**src/rtl/reservation_station.sv**
```systemverilog
// rtl/reservation_station.sv - four-entry unified reservation station with CDB wakeup
//
// Purpose: holds up to four dispatched instructions until both source operands
// are available, then presents them to the functional-unit scheduler.
// Ports:
//   clk, reset            clock, synchronous active-high reset
//   flush                 squash all entries
//   disp_*                dispatch request, operand capture inputs; disp_ready out
//   cdb_valid/tag/value   common data bus result broadcast
//   consumed_bus          one-hot entry free from the scheduler
//   rs0_data..rs3_data    per-entry rs_out_t record (entry 0 has highest priority)

package reservation_station_pkg;
    typedef struct packed {
        logic        valid_operands;
        logic [2:0]  ALU_op;
        logic [3:0]  ROB_entry;
        logic [1:0]  branch_type;
        logic [31:0] rs1;
        logic [31:0] rs2;
    } rs_out_t;
endpackage

module reservation_station
    import reservation_station_pkg::*;
(
    input  logic        clk,
    input  logic        reset,
    input  logic        flush,
    input  logic        disp_valid,
    output logic        disp_ready,
    input  logic [2:0]  disp_ALU_op,
    input  logic [1:0]  disp_branch_type,
    input  logic [3:0]  disp_ROB_entry,
    input  logic        disp_src1_rdy,
    input  logic        disp_src2_rdy,
    input  logic [3:0]  disp_src1_tag,
    input  logic [3:0]  disp_src2_tag,
    input  logic [31:0] disp_src1_val,
    input  logic [31:0] disp_src2_val,
    input  logic        cdb_valid,
    input  logic [3:0]  cdb_tag,
    input  logic [31:0] cdb_value,
    input  logic [3:0]  consumed_bus,
    output rs_out_t     rs0_data,
    output rs_out_t     rs1_data,
    output rs_out_t     rs2_data,
    output rs_out_t     rs3_data
);

    logic [3:0]  busy;
    logic [2:0]  op_q    [4];
    logic [1:0]  btype_q [4];
    logic [3:0]  rob_q   [4];
    logic [3:0]  s1_rdy;
    logic [3:0]  s2_rdy;
    logic [3:0]  s1_tag  [4];
    logic [3:0]  s2_tag  [4];
    logic [31:0] s1_val  [4];
    logic [31:0] s2_val  [4];

    logic [1:0]  alloc_idx;
    logic        accept;
    logic        cap1_rdy;
    logic        cap2_rdy;
    logic [31:0] cap1_val;
    logic [31:0] cap2_val;
    rs_out_t     outs [4];

    // Lowest free entry, judged on registered busy only: an entry being
    // consumed this cycle still reads busy and is not reused until next cycle.
    always_comb begin
        alloc_idx = 2'd0;
        for (int i = 3; i >= 0; i--) begin
            if (!busy[i]) begin
                alloc_idx = 2'(i);
            end
        end
    end

    assign disp_ready = ~(&busy);
    assign accept     = disp_valid & disp_ready;

    // Operand capture at dispatch, with same-cycle CDB bypass. A source that
    // is still pending stores value 0 until its wakeup.
    always_comb begin
        cap1_rdy = disp_src1_rdy | (cdb_valid & (cdb_tag == disp_src1_tag));
        cap2_rdy = disp_src2_rdy | (cdb_valid & (cdb_tag == disp_src2_tag));
        cap1_val = disp_src1_rdy ? disp_src1_val : (cap1_rdy ? cdb_value : 32'd0);
        cap2_val = disp_src2_rdy ? disp_src2_val : (cap2_rdy ? cdb_value : 32'd0);
    end

    always_ff @(posedge clk) begin
        if (reset) begin
            busy   <= '0;
            s1_rdy <= '0;
            s2_rdy <= '0;
            for (int i = 0; i < 4; i++) begin
                op_q[i]    <= '0;
                btype_q[i] <= '0;
                rob_q[i]   <= '0;
                s1_tag[i]  <= '0;
                s2_tag[i]  <= '0;
                s1_val[i]  <= '0;
                s2_val[i]  <= '0;
            end
        end else if (flush) begin
            busy <= '0;
        end else begin
            for (int i = 0; i < 4; i++) begin
                if (busy[i]) begin
                    if (cdb_valid && !s1_rdy[i] && (s1_tag[i] == cdb_tag)) begin
                        s1_rdy[i] <= 1'b1;
                        s1_val[i] <= cdb_value;
                    end
                    if (cdb_valid && !s2_rdy[i] && (s2_tag[i] == cdb_tag)) begin
                        s2_rdy[i] <= 1'b1;
                        s2_val[i] <= cdb_value;
                    end
                    if (consumed_bus[i]) begin
                        busy[i] <= 1'b0;
                    end
                end else if (accept && (alloc_idx == 2'(i))) begin
                    // Consume on a free entry is ignored, so allocation wins here.
                    busy[i]    <= 1'b1;
                    op_q[i]    <= disp_ALU_op;
                    btype_q[i] <= disp_branch_type;
                    rob_q[i]   <= disp_ROB_entry;
                    s1_rdy[i]  <= cap1_rdy;
                    s2_rdy[i]  <= cap2_rdy;
                    s1_tag[i]  <= disp_src1_tag;
                    s2_tag[i]  <= disp_src2_tag;
                    s1_val[i]  <= cap1_val;
                    s2_val[i]  <= cap2_val;
                end
            end
        end
    end

    // consumed_bus masks valid_operands combinationally so an entry cannot be
    // issued a second time in the cycle before its busy bit clears.
    always_comb begin
        for (int i = 0; i < 4; i++) begin
            outs[i] = '0;
            if (busy[i]) begin
                outs[i].valid_operands = s1_rdy[i] & s2_rdy[i] & ~consumed_bus[i];
                outs[i].ALU_op         = op_q[i];
                outs[i].ROB_entry      = rob_q[i];
                outs[i].branch_type    = btype_q[i];
                outs[i].rs1            = s1_val[i];
                outs[i].rs2            = s2_val[i];
            end
        end
    end

    assign rs0_data = outs[0];
    assign rs1_data = outs[1];
    assign rs2_data = outs[2];
    assign rs3_data = outs[3];

endmodule

```
**config.mk**
```make
export PLATFORM = asap7
export DESIGN_NAME = reservation_station
export DESIGN_NICKNAME = d
export VERILOG_FILES = /design/src/rtl/reservation_station.sv
export SDC_FILE = /design/constraint.sdc
export NUM_CORES = 1
export LEC_CHECK = 0
export BUFFER_PORTS_ARGS = -buffer_cell BUFx2_ASAP7_75t_R
export CORE_ASPECT_RATIO = 0.5
export CORE_MARGIN = 1.2
export CORE_UTILIZATION = 55
export CORNER = TC
export CTS_CLUSTER_DIAMETER = 5
export DETAILED_ROUTE_END_ITERATION = 10
export HOLD_SLACK_MARGIN = 8.0
export PLACE_DENSITY = 0.81
export SYNTH_ARGS = -nofsm -noshare
export SYNTH_HDL_FRONTEND = slang
export SYNTH_SLANG_ARGS = --single-unit
```
**constraint.sdc**
```tcl
# times in ps, capacitances in fF
create_clock -name clk -period 570 [get_ports clk]
set_input_delay 28.5 -clock clk [delete_from_list [all_inputs] [get_ports clk]]
set_output_delay 28.5 -clock clk [all_outputs]
set_load 2 [all_outputs]
```
== After elaboration in Yosys (flattened, before gate mapping) ==
Memory sizes are Yosys's and may differ from the RTL's.
Cells that the tools add are included.

* Memories kept: 7
* Word-level logic and storage cells: 277
* Output and inout bits: 297
* Register bits after elaboration: 12
* RAM bits: 324

* Mux-type cells: 142
* Reduce and logical (&&, ||, !) cells: 43
* Bitwise gates (word level): 55
* Equality and inequality tests: 21

{| class="wikitable"
|+ Memories
! name !! words !! bits a word !! rd ports !! clocked after Yosys merged registers in !! wr ports !! line !! RTL
|-
| s1_val || 4 || 32 || 4 || 0 || 4 || 59 || <nowiki>logic [31:0] s1_val [4];</nowiki>
|-
| s2_val || 4 || 32 || 4 || 0 || 4 || 60 || <nowiki>logic [31:0] s2_val [4];</nowiki>
|-
| rob_q || 4 || 4 || 4 || 0 || 4 || 54 || <nowiki>logic [3:0] rob_q [4];</nowiki>
|-
| s1_tag || 4 || 4 || 4 || 0 || 4 || 57 || <nowiki>logic [3:0] s1_tag [4];</nowiki>
|-
| s2_tag || 4 || 4 || 4 || 0 || 4 || 58 || <nowiki>logic [3:0] s2_tag [4];</nowiki>
|-
| op_q || 4 || 3 || 4 || 0 || 4 || 52 || <nowiki>logic [2:0] op_q [4];</nowiki>
|-
| 1 more memories || -- || -- || -- || -- || -- || -- ||
|}

{| class="wikitable"
|+ Operator list
! cell !! number
|-
| $mux W32 || 20
|-
| $mux W74 || 4
|-
| $mux W1 || 94
|-
| $mux W4 || 12
|-
| $eq A4 B4 Y1 || 10
|-
| $or A1 B1 Y1 || 38
|-
| $reduce_and A3 Y1 || 8
|-
| $logic_and A1 B1 Y1 || 20
|-
| $mux W2 || 8
|-
| $ne A2 B1 Y1 const B || 8
|-
| $mux W3 || 4
|-
| $and A1 B1 Y1 || 11
|-
| $logic_not A1 Y1 || 8
|-
| $reduce_bool A2 Y1 || 4
|-
| $not A1 Y1 || 6
|-
| $eq A2 B2 Y1 const B || 2
|-
| $reduce_and A4 Y1 || 1
|-
| $eq A2 B1 Y1 const B || 1
|-
| $logic_not A2 Y1 || 1
|-
| $reduce_or A2 Y1 || 1
|}

== Depth between registers and ports, before layout ==
Gate-level depths: netlist of run 1.

* Word-level depth: 12
* Mapped depth: 9

== Worst setup path after synthesis of run 1 ==
OpenSTA, ideal clock, no wires.

* Kind: register -> register
* From: reg busy[0]
* To: mem btype_q[0][0]
* Setup slack: 276.7 ps
* Arrival: 275.3 ps
* Buffers on the path: 5
* Required time: 552.0 ps
* Cell stages (with the launch flop): 9
* Path through: DFFHQNx1 -> BUFx2 -> AND2x2 -> BUFx3 -> NAND2x1 -> BUFx3 -> BUFx2 -> BUFx2 -> OA21x2

{| class="wikitable"
|+ RTL lines
! element !! line !! RTL
|-
| start: declaration || 51 || <nowiki>logic [3:0] busy;</nowiki>
|-
| start signal: assignment || 95 || <nowiki>busy <= '0;</nowiki>
|-
| start signal: assignment || 108 || <nowiki>busy <= '0;</nowiki>
|-
| start signal: indexed assignment || 121 || <nowiki>busy[i] <= 1'b0;</nowiki>
|-
| end: declaration || 53 || <nowiki>logic [1:0] btype_q [4];</nowiki>
|}

==> results of run 1 <==
==> cells in the final DEF (no fill, tap or decap), types with 5 or more instances in the layout <==
master,Yosys,routed
OA31x2,5,5
AND4x1,21,21
AO22x1,24,24
OA211x2,21,21
DFFHQNx1,336,332
AO221x2,5,5
AND2x2,72,72
BUFx3,13,36
AOI21x1,6,6
AO221x1,35,35
NAND2x1,13,13
AND3x1,25,25
BUFx16f,0,27
XNOR2x2,19,19
AO22x2,10,10
OAI21x1,69,69
AO21x1,114,114
OR4x1,10,10
INVx1,257,257
AND5x1,6,6
OR2x2,110,110
NOR2x1,316,316
AO32x1,261,261
BUFx2,176,791
XOR2x2,15,15
OR3x1,30,30
OA21x2,89,89
==> power breakdown <==
part           internal (mW)  total (mW)  switching, mW
Combinational         0.0909       0.199          0.108
Clock                  0.409       0.737          0.327
Sequential             0.720       0.732         0.0118
==> critical path, cell delays in order, from the launching register on <==
cell and delay, ps:
DFFHQNx3 111, BUFx3 109, NOR2x1 49, BUFx2 35
==> metrics by stage <==
| step | util (%) | hold slack [ps] | instances | setup WS (ps) | area, um2 |
|---|---|---|---|---|---|
| global route | 69.8 | 8.16 | 2913 | 90.6 | 324 |
| floorplan | - | 39.3 | 2094 | 277 | 260 |
| global placement | 60.9 | 59.2 | 2492 | 145 | 283 |
| finish | 69.8 | 9.26 | 2913 | 101 | 324 |
| CTS | 69.7 | 8.45 | 2909 | 103 | 323 |
| detailed placement | 61.0 | 59.9 | 2493 | 141 | 283 |
==> registers in the layout, indices dropped and copies added, names as in the netlist <==
register and cells:
s1_rdy 4, s2_tag 16, s1_val 128, s2_rdy 4, btype_q 8, busy 4, op_q 12, s1_tag 16
s2_val 128, rob_q 16
==> cells by family (layout without fill, tap and decap cells) <==
kind of cell	after synthesis	after routing	share of synthesized area, %
DFF	336	336	37.7
and+or+nand+nor	612	612	21.1
xor gates and xnor gates	35	35	2.16
buffers and inverters	460	1138	10.5
AOI/OAI and AO/OA	651	651	28.6
==> routing by layer <==
layer,global-route usage (%),share of wire [%],up-vias
M1,-,-,8632
M2,34.8,29,12500
M3,35.8,49,2786
M4,5.00,16,686
M5,5.79,6.6,13
M6,0,0.092,0
M7,0,0,-
==> final cells by class <==
class,instances,area [um2]
Inverter,257,11.2
Sequential cell,336,98.1
Clock buffer,38,10.5
Multi-Input combinational cell,1298,135
Clock inverter,17,3.78
Tap cell,141,4.11
Fill cell,2209,140
Timing Repair Buffer,826,60.9
==> how the worst max path moves through the flow <==
stage	to	slack [ps]
3_3_place_gp	s2_val[0][20]$_SDFFCE_PN0P_	145
2_1_floorplan	btype_q[0][0]$_SDFFCE_PN0P_	277
5_1_grt	rs1_data[5]	91
4_1_cts	rs1_data[73]	103
3_5_place_dp	s2_val[0][18]$_SDFFCE_PN0P_	141
6_report	rs1_data[9]	101
==> impl_metrics.env, run 1 <==
export IMPL_status="finished clean"
export IMPL_synth_cell_types=41
export IMPL_hp_start="disp_src1_val[6]"
export IMPL_cts_resized=0
export IMPL_finalSetupViolCount=0
export IMPL_clock_sinks=336
export IMPL_drv_cap=0
export IMPL_rrSetupSlack_ps=125
export IMPL_period_share_pct=82.3
export IMPL_viasPerCell=8.46
export IMPL_start_kind="flip-flop"
export IMPL_path_class="reg -> out"
export IMPL_drc=0
export IMPL_grt_usage_pct=16.7
export IMPL_nNetsFinal=2877
export IMPL_synthArstFlopShare_pct=0
export IMPL_area_growth_syn_to_layout_pct=24.4
export IMPL_relSlewSlack_pct=18.4
export IMPL_synth_top_cells_by_area="DFFHQNx1 (38%), AO32x1 (12%), NOR2x1 (11%), BUFx2 (4.9%), INVx1 (4.3%)"
export IMPL_synth_most_common_cell="DFFHQNx1"
export IMPL_synth_avg_cell_area_um2=0.124
export IMPL_drive_gt1_share_pct=44.7
export IMPL_clk_latency_ps=104
export IMPL_power_mw=1.67
export IMPL_synth_common_cells="DFFHQNx1 (336), NOR2x1 (316), AO32x1 (261), INVx1 (257), BUFx2 (176)"
export IMPL_ys_ff_latch=336
export IMPL_synth_warnings=1
export IMPL_pin_count=425
export IMPL_yosysTopAreaCellShare_pct=37.7
export IMPL_postSynthCellCount=2094
export IMPL_wl_m4_mm=1.35
export IMPL_start_util_pct=56.1
export IMPL_grt_pass1_vias=22200
export IMPL_power_density_nw_per_um2=5150
export IMPL_core_area_um2=464
export IMPL_dr_wl_m3_mm=4.22
export IMPL_end_kind="output port"
export IMPL_fin_crit_ps=469
export IMPL_die_h_um=17.8
export IMPL_rr_worst_depth=7
export IMPL_cts_hold_buf=361
export IMPL_fp_row_count=56
export IMPL_hold_end="s1_val[3][6]$_DFFE_PP_"
export IMPL_clockBufferDepth=3
export IMPL_cp_max_fo=57
export IMPL_skew_ps=13.1
export IMPL_synth_area_leader_cell="DFFHQNx1"
export IMPL_synthesis_nets=2222
export IMPL_fin_tns_setup_ps=0
export IMPL_wirelength_m2_mm=2.51
export IMPL_place_hpwl_mm=5.40
export IMPL_ant_nets=0
export IMPL_hold_path_depth=5
export IMPL_worstReg2RegStart="busy[2]$_SDFF_PP0_"
export IMPL_cp_required_ps=542
export IMPL_grt_max_degree=82
export IMPL_gr_total_overflow=0
export IMPL_p_leak_nw=308
export IMPL_reg2reg_to="s1_val[2][5]$_SDFFCE_PN0P_"
export IMPL_postCtsSetupRepairBufs=0
export IMPL_syn_cell_area_um2=260
export IMPL_cts_root_buf="BUFx8"
export IMPL_wl_per_cell_um=2.97
export IMPL_holdCritPathClass="in -> reg"
export IMPL_dieArea_um2=590
export IMPL_worstMarginPinSlew_ps=261
export IMPL_cts_tree="done"
export IMPL_max_freq_mhz=2130
export IMPL_path_clk_slew_ps=14
export IMPL_cts_max_level=1
export IMPL_antennaDiodeCount=0
export IMPL_final_hold_violation_count=0
export IMPL_synth_flop_cell="DFFHQNx1"
export IMPL_grt_pass1_wl_mm=12.6
export IMPL_cp_startpoint="busy[1]$_SDFF_PP0_"
export IMPL_routabilityCongestion=0.612
export IMPL_cp_arrival_ps=441
export IMPL_drv_slew=0
export IMPL_die_x_um=33.2
export IMPL_wirelength_mm=8.66
export IMPL_ir_drop_mv=3.15
export IMPL_cts_buffers=30
export IMPL_drtIter0Drc=911
export IMPL_via_count=24600
export IMPL_io_buffers=424
export IMPL_rsz0062_at_grt="false"
export IMPL_detail_route_first_pass_iterations=4
export IMPL_ys_seq_area_share_pct=37.7
(Power assumes the default switching activity.)
==> run 2, diff against run 1 <==
--- a/config.mk
+++ b/config.mk
@@ -5,6 +5,7 @@
 export SDC_FILE = /design/constraint.sdc
 export NUM_CORES = 1
 export LEC_CHECK = 0
+export ABC_AREA = 1
 export BUFFER_PORTS_ARGS = -buffer_cell BUFx2_ASAP7_75t_R
 export CORE_ASPECT_RATIO = 0.5
 export CORE_MARGIN = 1.2
@@ -13,7 +14,7 @@
 export CTS_CLUSTER_DIAMETER = 5
 export DETAILED_ROUTE_END_ITERATION = 10
 export HOLD_SLACK_MARGIN = 8.0
-export PLACE_DENSITY = 0.81
+export PLACE_DENSITY = 0.8
 export SYNTH_ARGS = -nofsm -noshare
 export SYNTH_HDL_FRONTEND = slang
 export SYNTH_SLANG_ARGS = --single-unit
==> constraint.sdc (replaced) <==
# times in ps, capacitances in fF
create_clock -name clk -period 465 [get_ports clk]
set_input_delay 23.25 -clock clk [delete_from_list [all_inputs] [get_ports clk]]
set_output_delay 23.25 -clock clk [all_outputs]
set_load 2 [all_outputs]
==> impl_metrics.env, run 2 <==
export IMPL_cp_max_fo=77
export IMPL_cts_root_buf="BUFx8"
export IMPL_synthArstFlopShare_pct=0
export IMPL_core_area_um2=535
export IMPL_wirelength_m2_mm=2.73
export IMPL_antennaDiodeCount=0
export IMPL_dpl_cell_area_um2=328
export IMPL_cts_tree="done"
export IMPL_status="finished clean"
export IMPL_synth_most_common_cell="NAND2x1"
export IMPL_whs_ps=10.6
export IMPL_rr_worst_depth=9
export IMPL_synth_avg_cell_area_um2=0.119
export IMPL_final_cell_mix="BUFx2 (722), NAND2x1 (425), NOR2x1 (419)"
export IMPL_wl_per_cell_um=2.64
export IMPL_power_mw=2.18
export IMPL_post_route_util_pct=68.3
export IMPL_clk_latency_ps=92
export IMPL_synth_common_cells="NAND2x1 (425), NOR2x1 (419), INVx1 (358), DFFHQNx1 (336), OAI21x1 (259)"
export IMPL_place_hpwl_mm=6.05
export IMPL_postSynthCellCount=2535
export IMPL_start_util_pct=56.2
export IMPL_holdCritPathClass="in -> reg"
export IMPL_timing_final_ws_setup_ps=58.0
export IMPL_final_hold_violation_count=0
export IMPL_postCtsSetupRepairBufs=0
export IMPL_max_freq_mhz=2460
export IMPL_clock_sinks=336
export IMPL_io_buffers=424
export IMPL_gr_total_overflow=0
export IMPL_period_share_pct=87.5
export IMPL_syn_cell_area_um2=301
export IMPL_synthesis_nets=2663
export IMPL_wirelength_mm=8.85
export IMPL_detail_route_first_pass_iterations=4
export IMPL_ant_nets=0
export IMPL_grt_usage_pct=15.4
export IMPL_cts_buffers=34
export IMPL_synth_flop_cell="DFFHQNx1"
export IMPL_start_kind="flip-flop"
export IMPL_fin_crit_ps=407
export IMPL_drv_cap=0
export IMPL_cts_resized=0
export IMPL_grt_pass1_wl_mm=13.1
export IMPL_via_count=25000
export IMPL_cp_required_ps=442
export IMPL_pin_count=425
export IMPL_synth_warnings=1
export IMPL_relSlewSlack_pct=16.9
export IMPL_ys_seq_area_share_pct=32.6
export IMPL_cp_arrival_ps=384
export IMPL_nNetsFinal=3301
export IMPL_fp_row_count=60
export IMPL_synth_area_leader_cell="DFFHQNx1"
export IMPL_die_x_um=35.5
export IMPL_final_common_cell="BUFx2"
export IMPL_dr_wl_m3_mm=4.37
export IMPL_final_cell_area_um2=365
export IMPL_drv_slew=0
export IMPL_synth_cell_types=33
export IMPL_end_kind="output port"
export IMPL_synth_top_cells_by_area="DFFHQNx1 (33%), NAND2x1 (12%), NOR2x1 (12%), OAI21x1 (10%), AOI21x1 (9.7%)"
export IMPL_yosysTopAreaCellShare_pct=32.6
export IMPL_finalSetupViolCount=0
export IMPL_clockBufferDepth=3
export IMPL_path_clk_slew_ps=19
export IMPL_detailedPlace_worstSlack_ps=95.6
export IMPL_hold_path_depth=5
export IMPL_die_h_um=18.9
export IMPL_routabilityCongestion=0.593
export IMPL_area_growth_syn_to_layout_pct=21.5
export IMPL_grt_pass1_vias=23500
export IMPL_power_density_nw_per_um2=5970
export IMPL_dieArea_um2=671
export IMPL_grt_max_degree=78
export IMPL_ir_drop_mv=3.35
export IMPL_fin_tns_setup_ps=0
export IMPL_cts_max_level=2
export IMPL_reg_top3="s1_val x128, s2_val x128"
export IMPL_p_leak_nw=327
export IMPL_ys_ff_latch=336
export IMPL_placed_cells=2992
export IMPL_rsz0062_at_grt="false"
export IMPL_wl_m4_mm=1.20
export IMPL_worstMarginPinSlew_ps=266
export IMPL_drc=0
export IMPL_skew_ps=12.0
export IMPL_final_cells=3349
export IMPL_path_class="reg -> out"
export IMPL_viasPerCell=7.48
export IMPL_drtIter0Drc=363
export IMPL_drive_gt1_share_pct=29.6
## run 2: layout make-up
cell class / instances / area [um2]
Clock buffer: 41 / 11.5
Clock inverter: 20 / 4.52
Fill cell: 2601 / 169
Inverter: 362 / 16.0
Multi-Input combinational cell: 1658 / 172
Sequential cell: 336 / 98.1
Tap cell: 151 / 4.40
Timing Repair Buffer: 781 / 59.3
## run 2: per-layer routing
metal  vias to the layer above  share of wire, %  GRT usage, %
M1                        9281                 -             -
M2                       13100                31          31.8
M3                        2106                49          32.8
M4                         536                14          5.04
M5                           4               6.2          5.37
M6                           2                 0             0
M7                           -             0.023             0
## run 2: power by group
group | leakage, nW | internal [mW] | switching [mW]
Clock | 21.2 | 0.554 | 0.422
Sequential | 74.4 | 0.883 | 0.0129
Combinational | 231 | 0.112 | 0.195
Total | 327 | 1.55 | 0.630
## run 2: worst paths after layout
kind	start	to	slack [ps]
worst max-delay path	busy[1]$_SDFF_PP0_	rs1_data[34]	58
worst min-delay path	disp_ALU_op[1]	op_q[0][1]$_SDFFCE_PN0P_	11
worst max register to register	busy[1]$_SDFF_PP0_	s2_val[3][21]$_DFFE_PP_	89
worst min register to register	s2_tag[3][1]$_SDFFCE_PN0P_	s2_tag[3][1]$_SDFFCE_PN0P_	55
## run 2: repair_timing
item | 4_1_cts | 5_1_grt
setup endpoints to repair | 0 | 0
hold buffers | 296 | 0
endpoints found under the hold margin | 328 | 0
## run 2: worst max-delay path, cell delays in order (launching register included)
cell      delay [ps]
DFFHQNx3          75
BUFx6f            53
NOR2x1            58
BUFx2             38
## run 2: cell families after synthesis
logic type,count (synthesis),share of synthesized area (%)
DFF,336,32.6
AOI/OAI and AO/OA,602,23.4
and+or+nand+nor,1028,32.2
xor gates and xnor gates,28,1.49
buffers and inverters,541,10.3
==> run 3, diff against run 2 <==
==> constraint.sdc (replaced) <==
# times in ps, capacitances in fF
create_clock -name clk -period 460 [get_ports clk]
set_input_delay 23 -clock clk [delete_from_list [all_inputs] [get_ports clk]]
set_output_delay 23 -clock clk [all_outputs]
set_load 2 [all_outputs]
==> impl_metrics.env, run 3 (synthesis results as in run 2) <==
export IMPL_final_hold_violation_count=0
export IMPL_finalSetupViolCount=0
export IMPL_detail_route_first_pass_iterations=4
export IMPL_place_hpwl_mm=6.02
export IMPL_drv_cap=0
export IMPL_skew_ps=9.47
export IMPL_io_buffers=424
export IMPL_grt_pass1_vias=23500
export IMPL_timing_final_ws_setup_ps=65.8
export IMPL_final_common_cell="BUFx2"
export IMPL_p_leak_nw=327
export IMPL_cp_startpoint="busy[1]$_SDFF_PP0_"
export IMPL_die_x_um=35.5
export IMPL_cts_root_buf="BUFx8"
export IMPL_whs_ps=9.94
export IMPL_cp_max_fo=48
export IMPL_ff_latch_area_um2=98.1
export IMPL_cp_required_ps=528
export IMPL_hp_start="disp_src1_val[4]"
export IMPL_wirelength_mm=8.80
export IMPL_rrSetupSlack_ps=66
export IMPL_via_count=25300
export IMPL_pin_count=425
export IMPL_clockBufferDepth=3
export IMPL_cpMostUsedCell="NOR2x1"
export IMPL_swShare_pct=28.8
export IMPL_drv_slew=0
export IMPL_grt_usage_pct=15.3
export IMPL_power_density_nw_per_um2=6110
export IMPL_path_clk_slew_ps=14
export IMPL_dieArea_um2=671
export IMPL_ant_nets=0
export IMPL_cp_slowest_cell="DFFHQNx3"
export IMPL_cp_slowest_stage_delay_ps=75
export IMPL_antennaDiodeCount=0
export IMPL_p_int_mw=1.59
export IMPL_fin_tns_setup_ps=0
export IMPL_cts_max_level=2
export IMPL_dr_wl_m3_mm=4.29
export IMPL_die_h_um=18.9
export IMPL_relSlewSlack_pct=23.6
export IMPL_final_cell_mix="BUFx2 (725), NAND2x1 (425), NOR2x1 (419)"
export IMPL_reg_top3="s1_val x128, s2_val x128"
export IMPL_end_kind="flip-flop"
export IMPL_cts_tree="done"
export IMPL_p_switching_uw=644
export IMPL_ir_drop_mv=3.16
export IMPL_drc=0
export IMPL_power_frac_comb_pct=13.8
export IMPL_cts_buffers=35
export IMPL_multi_input_area_um2=172
export IMPL_holdCritPathClass="in -> reg"
export IMPL_path_cells="NOR2x1, AND2x2, NAND2x2, NOR2x2, BUFx10, NOR2x1, AOI21x1, BUFx2, OAI21x1"
export IMPL_rr_worst_depth=9
export IMPL_drtIter0Drc=419
export IMPL_wirelength_m2_mm=2.66
export IMPL_hold_path_depth=6
export IMPL_max_freq_mhz=2540
export IMPL_fp_row_count=60
export IMPL_path_class="reg -> reg"
export IMPL_area_growth_syn_to_layout_pct=21.8
export IMPL_worstMarginPinSlew_ps=244
export IMPL_start_util_pct=56.2
export IMPL_grt_max_degree=78
export IMPL_fillerInstances=2606
export IMPL_nNetsFinal=3299
export IMPL_grt_pass1_wl_mm=13.1
export IMPL_core_area_um2=535
export IMPL_cp_arrival_ps=462
export IMPL_path_buf_inv=2
export IMPL_status="finished clean"
export IMPL_detailedPlace_worstSlack_ps=116
export IMPL_cpLargestDelayFamily="simple AND/OR/NAND/NOR gates"
export IMPL_wl_m4_mm=1.27
export IMPL_start_kind="flip-flop"
export IMPL_clk_latency_ps=91
export IMPL_worstReg2RegStart="busy[1]$_SDFF_PP0_"
export IMPL_reg2reg_to="s2_val[2][20]$_SDFFCE_PN0P_"
export IMPL_hold_end="s1_val[1][4]$_SDFFCE_PN0P_"
export IMPL_drive_gt1_share_pct=29.6
export IMPL_post_route_util_pct=68.5
export IMPL_gr_total_overflow=0
export IMPL_postCtsSetupRepairBufs=0
export IMPL_rsz0062_at_grt="false"
export IMPL_dpl_cell_area_um2=327
export IMPL_routabilityCongestion=0.606
export IMPL_pwr_share_seq_pct=40.6
export IMPL_final_cell_area_um2=366
export IMPL_viasPerCell=7.54
export IMPL_period_share_pct=85.7
export IMPL_clock_sinks=336
export IMPL_wl_per_cell_um=2.63
export IMPL_fin_crit_ps=394
export IMPL_p_clk_share_pct=45.6
-- run 3: changes by cell type in the layout (fill, tap and decap cells not counted), sizes merged --
cell,previous run,this run
BUF,822,819
CKINVDC,10,12
-- run 3: layer usage --
metal / share of wire, % / track usage, % / vias up
M1: - / - / 9278
M2: 30 / 32.3 / 13300
M3: 49 / 32.0 / 2188
M4: 14 / 4.51 / 534
M5: 6.5 / 5.63 / 0
M6: 0 / 0 / 0
M7: 0 / 0 / -
-- run 3: how the worst max path moves through the flow --
| stage | depth (start not counted) | slack (ps) | to |
|---|---|---|---|
| after floorplan | 11 | 186 | s2_val[3][10]$_DFFE_PP_ |
| after global placement | 8 | 115 | s1_val[2][20]$_SDFFCE_PN0P_ |
| after detailed placement | 7 | 116 | s2_val[1][10]$_SDFFCE_PN0P_ |
| after CTS | 3 | 89 | disp_ready |
| after global routing | 9 | 63 | s2_val[2][20]$_SDFFCE_PN0P_ |
| final | 9 | 66 | s2_val[2][20]$_SDFFCE_PN0P_ |
-- run 3: final cells by class --
cell class	count	area share (%)
sequential	336	26.8
clock inverter	22	1.33
tap	151	1.20
multi-input combinational	1658	46.9
inverter	362	4.36
clock buffer	41	3.28
timing repair buffer	778	16.1
-- run 3: power groups by stage --
| stage | sequential [mW] | combinational (mW) | clock [mW] |
|---|---|---|---|
| floorplan | 0.929 | 0.209 | 0 |
| global placement | 0.931 | 0.261 | 0 |
| CTS | 0.908 | 0.304 | 1.01 |
| detailed placement | 0.932 | 0.263 | 0 |
| global route | 0.907 | 0.320 | 1.04 |
| finish | 0.907 | 0.309 | 1.02 |
-- run 3: repair_timing --
item,CTS,global route
endpoints found under the hold margin,329,0
hold buffers,301,0
gates resized for setup,0,0
-- run 3: stage by stage --
stage / power (mW) / instances
floorplan: 1.14 / 2535
global placement: 1.19 / 2984
detailed placement: 1.19 / 2984
CTS: 2.22 / 3348
global route: 2.27 / 3348
finish: 2.24 / 3348
-- run 3: worst register-to-register path, stage by stage, from the launching register on --
cell	delay, ps
DFFHQNx3	75
NOR2x1	19
AND2x2	28
NAND2x2	23
NOR2x2	31
BUFx10	38
NOR2x1	102
AOI21x1	16
BUFx2	28
OAI21x1	11
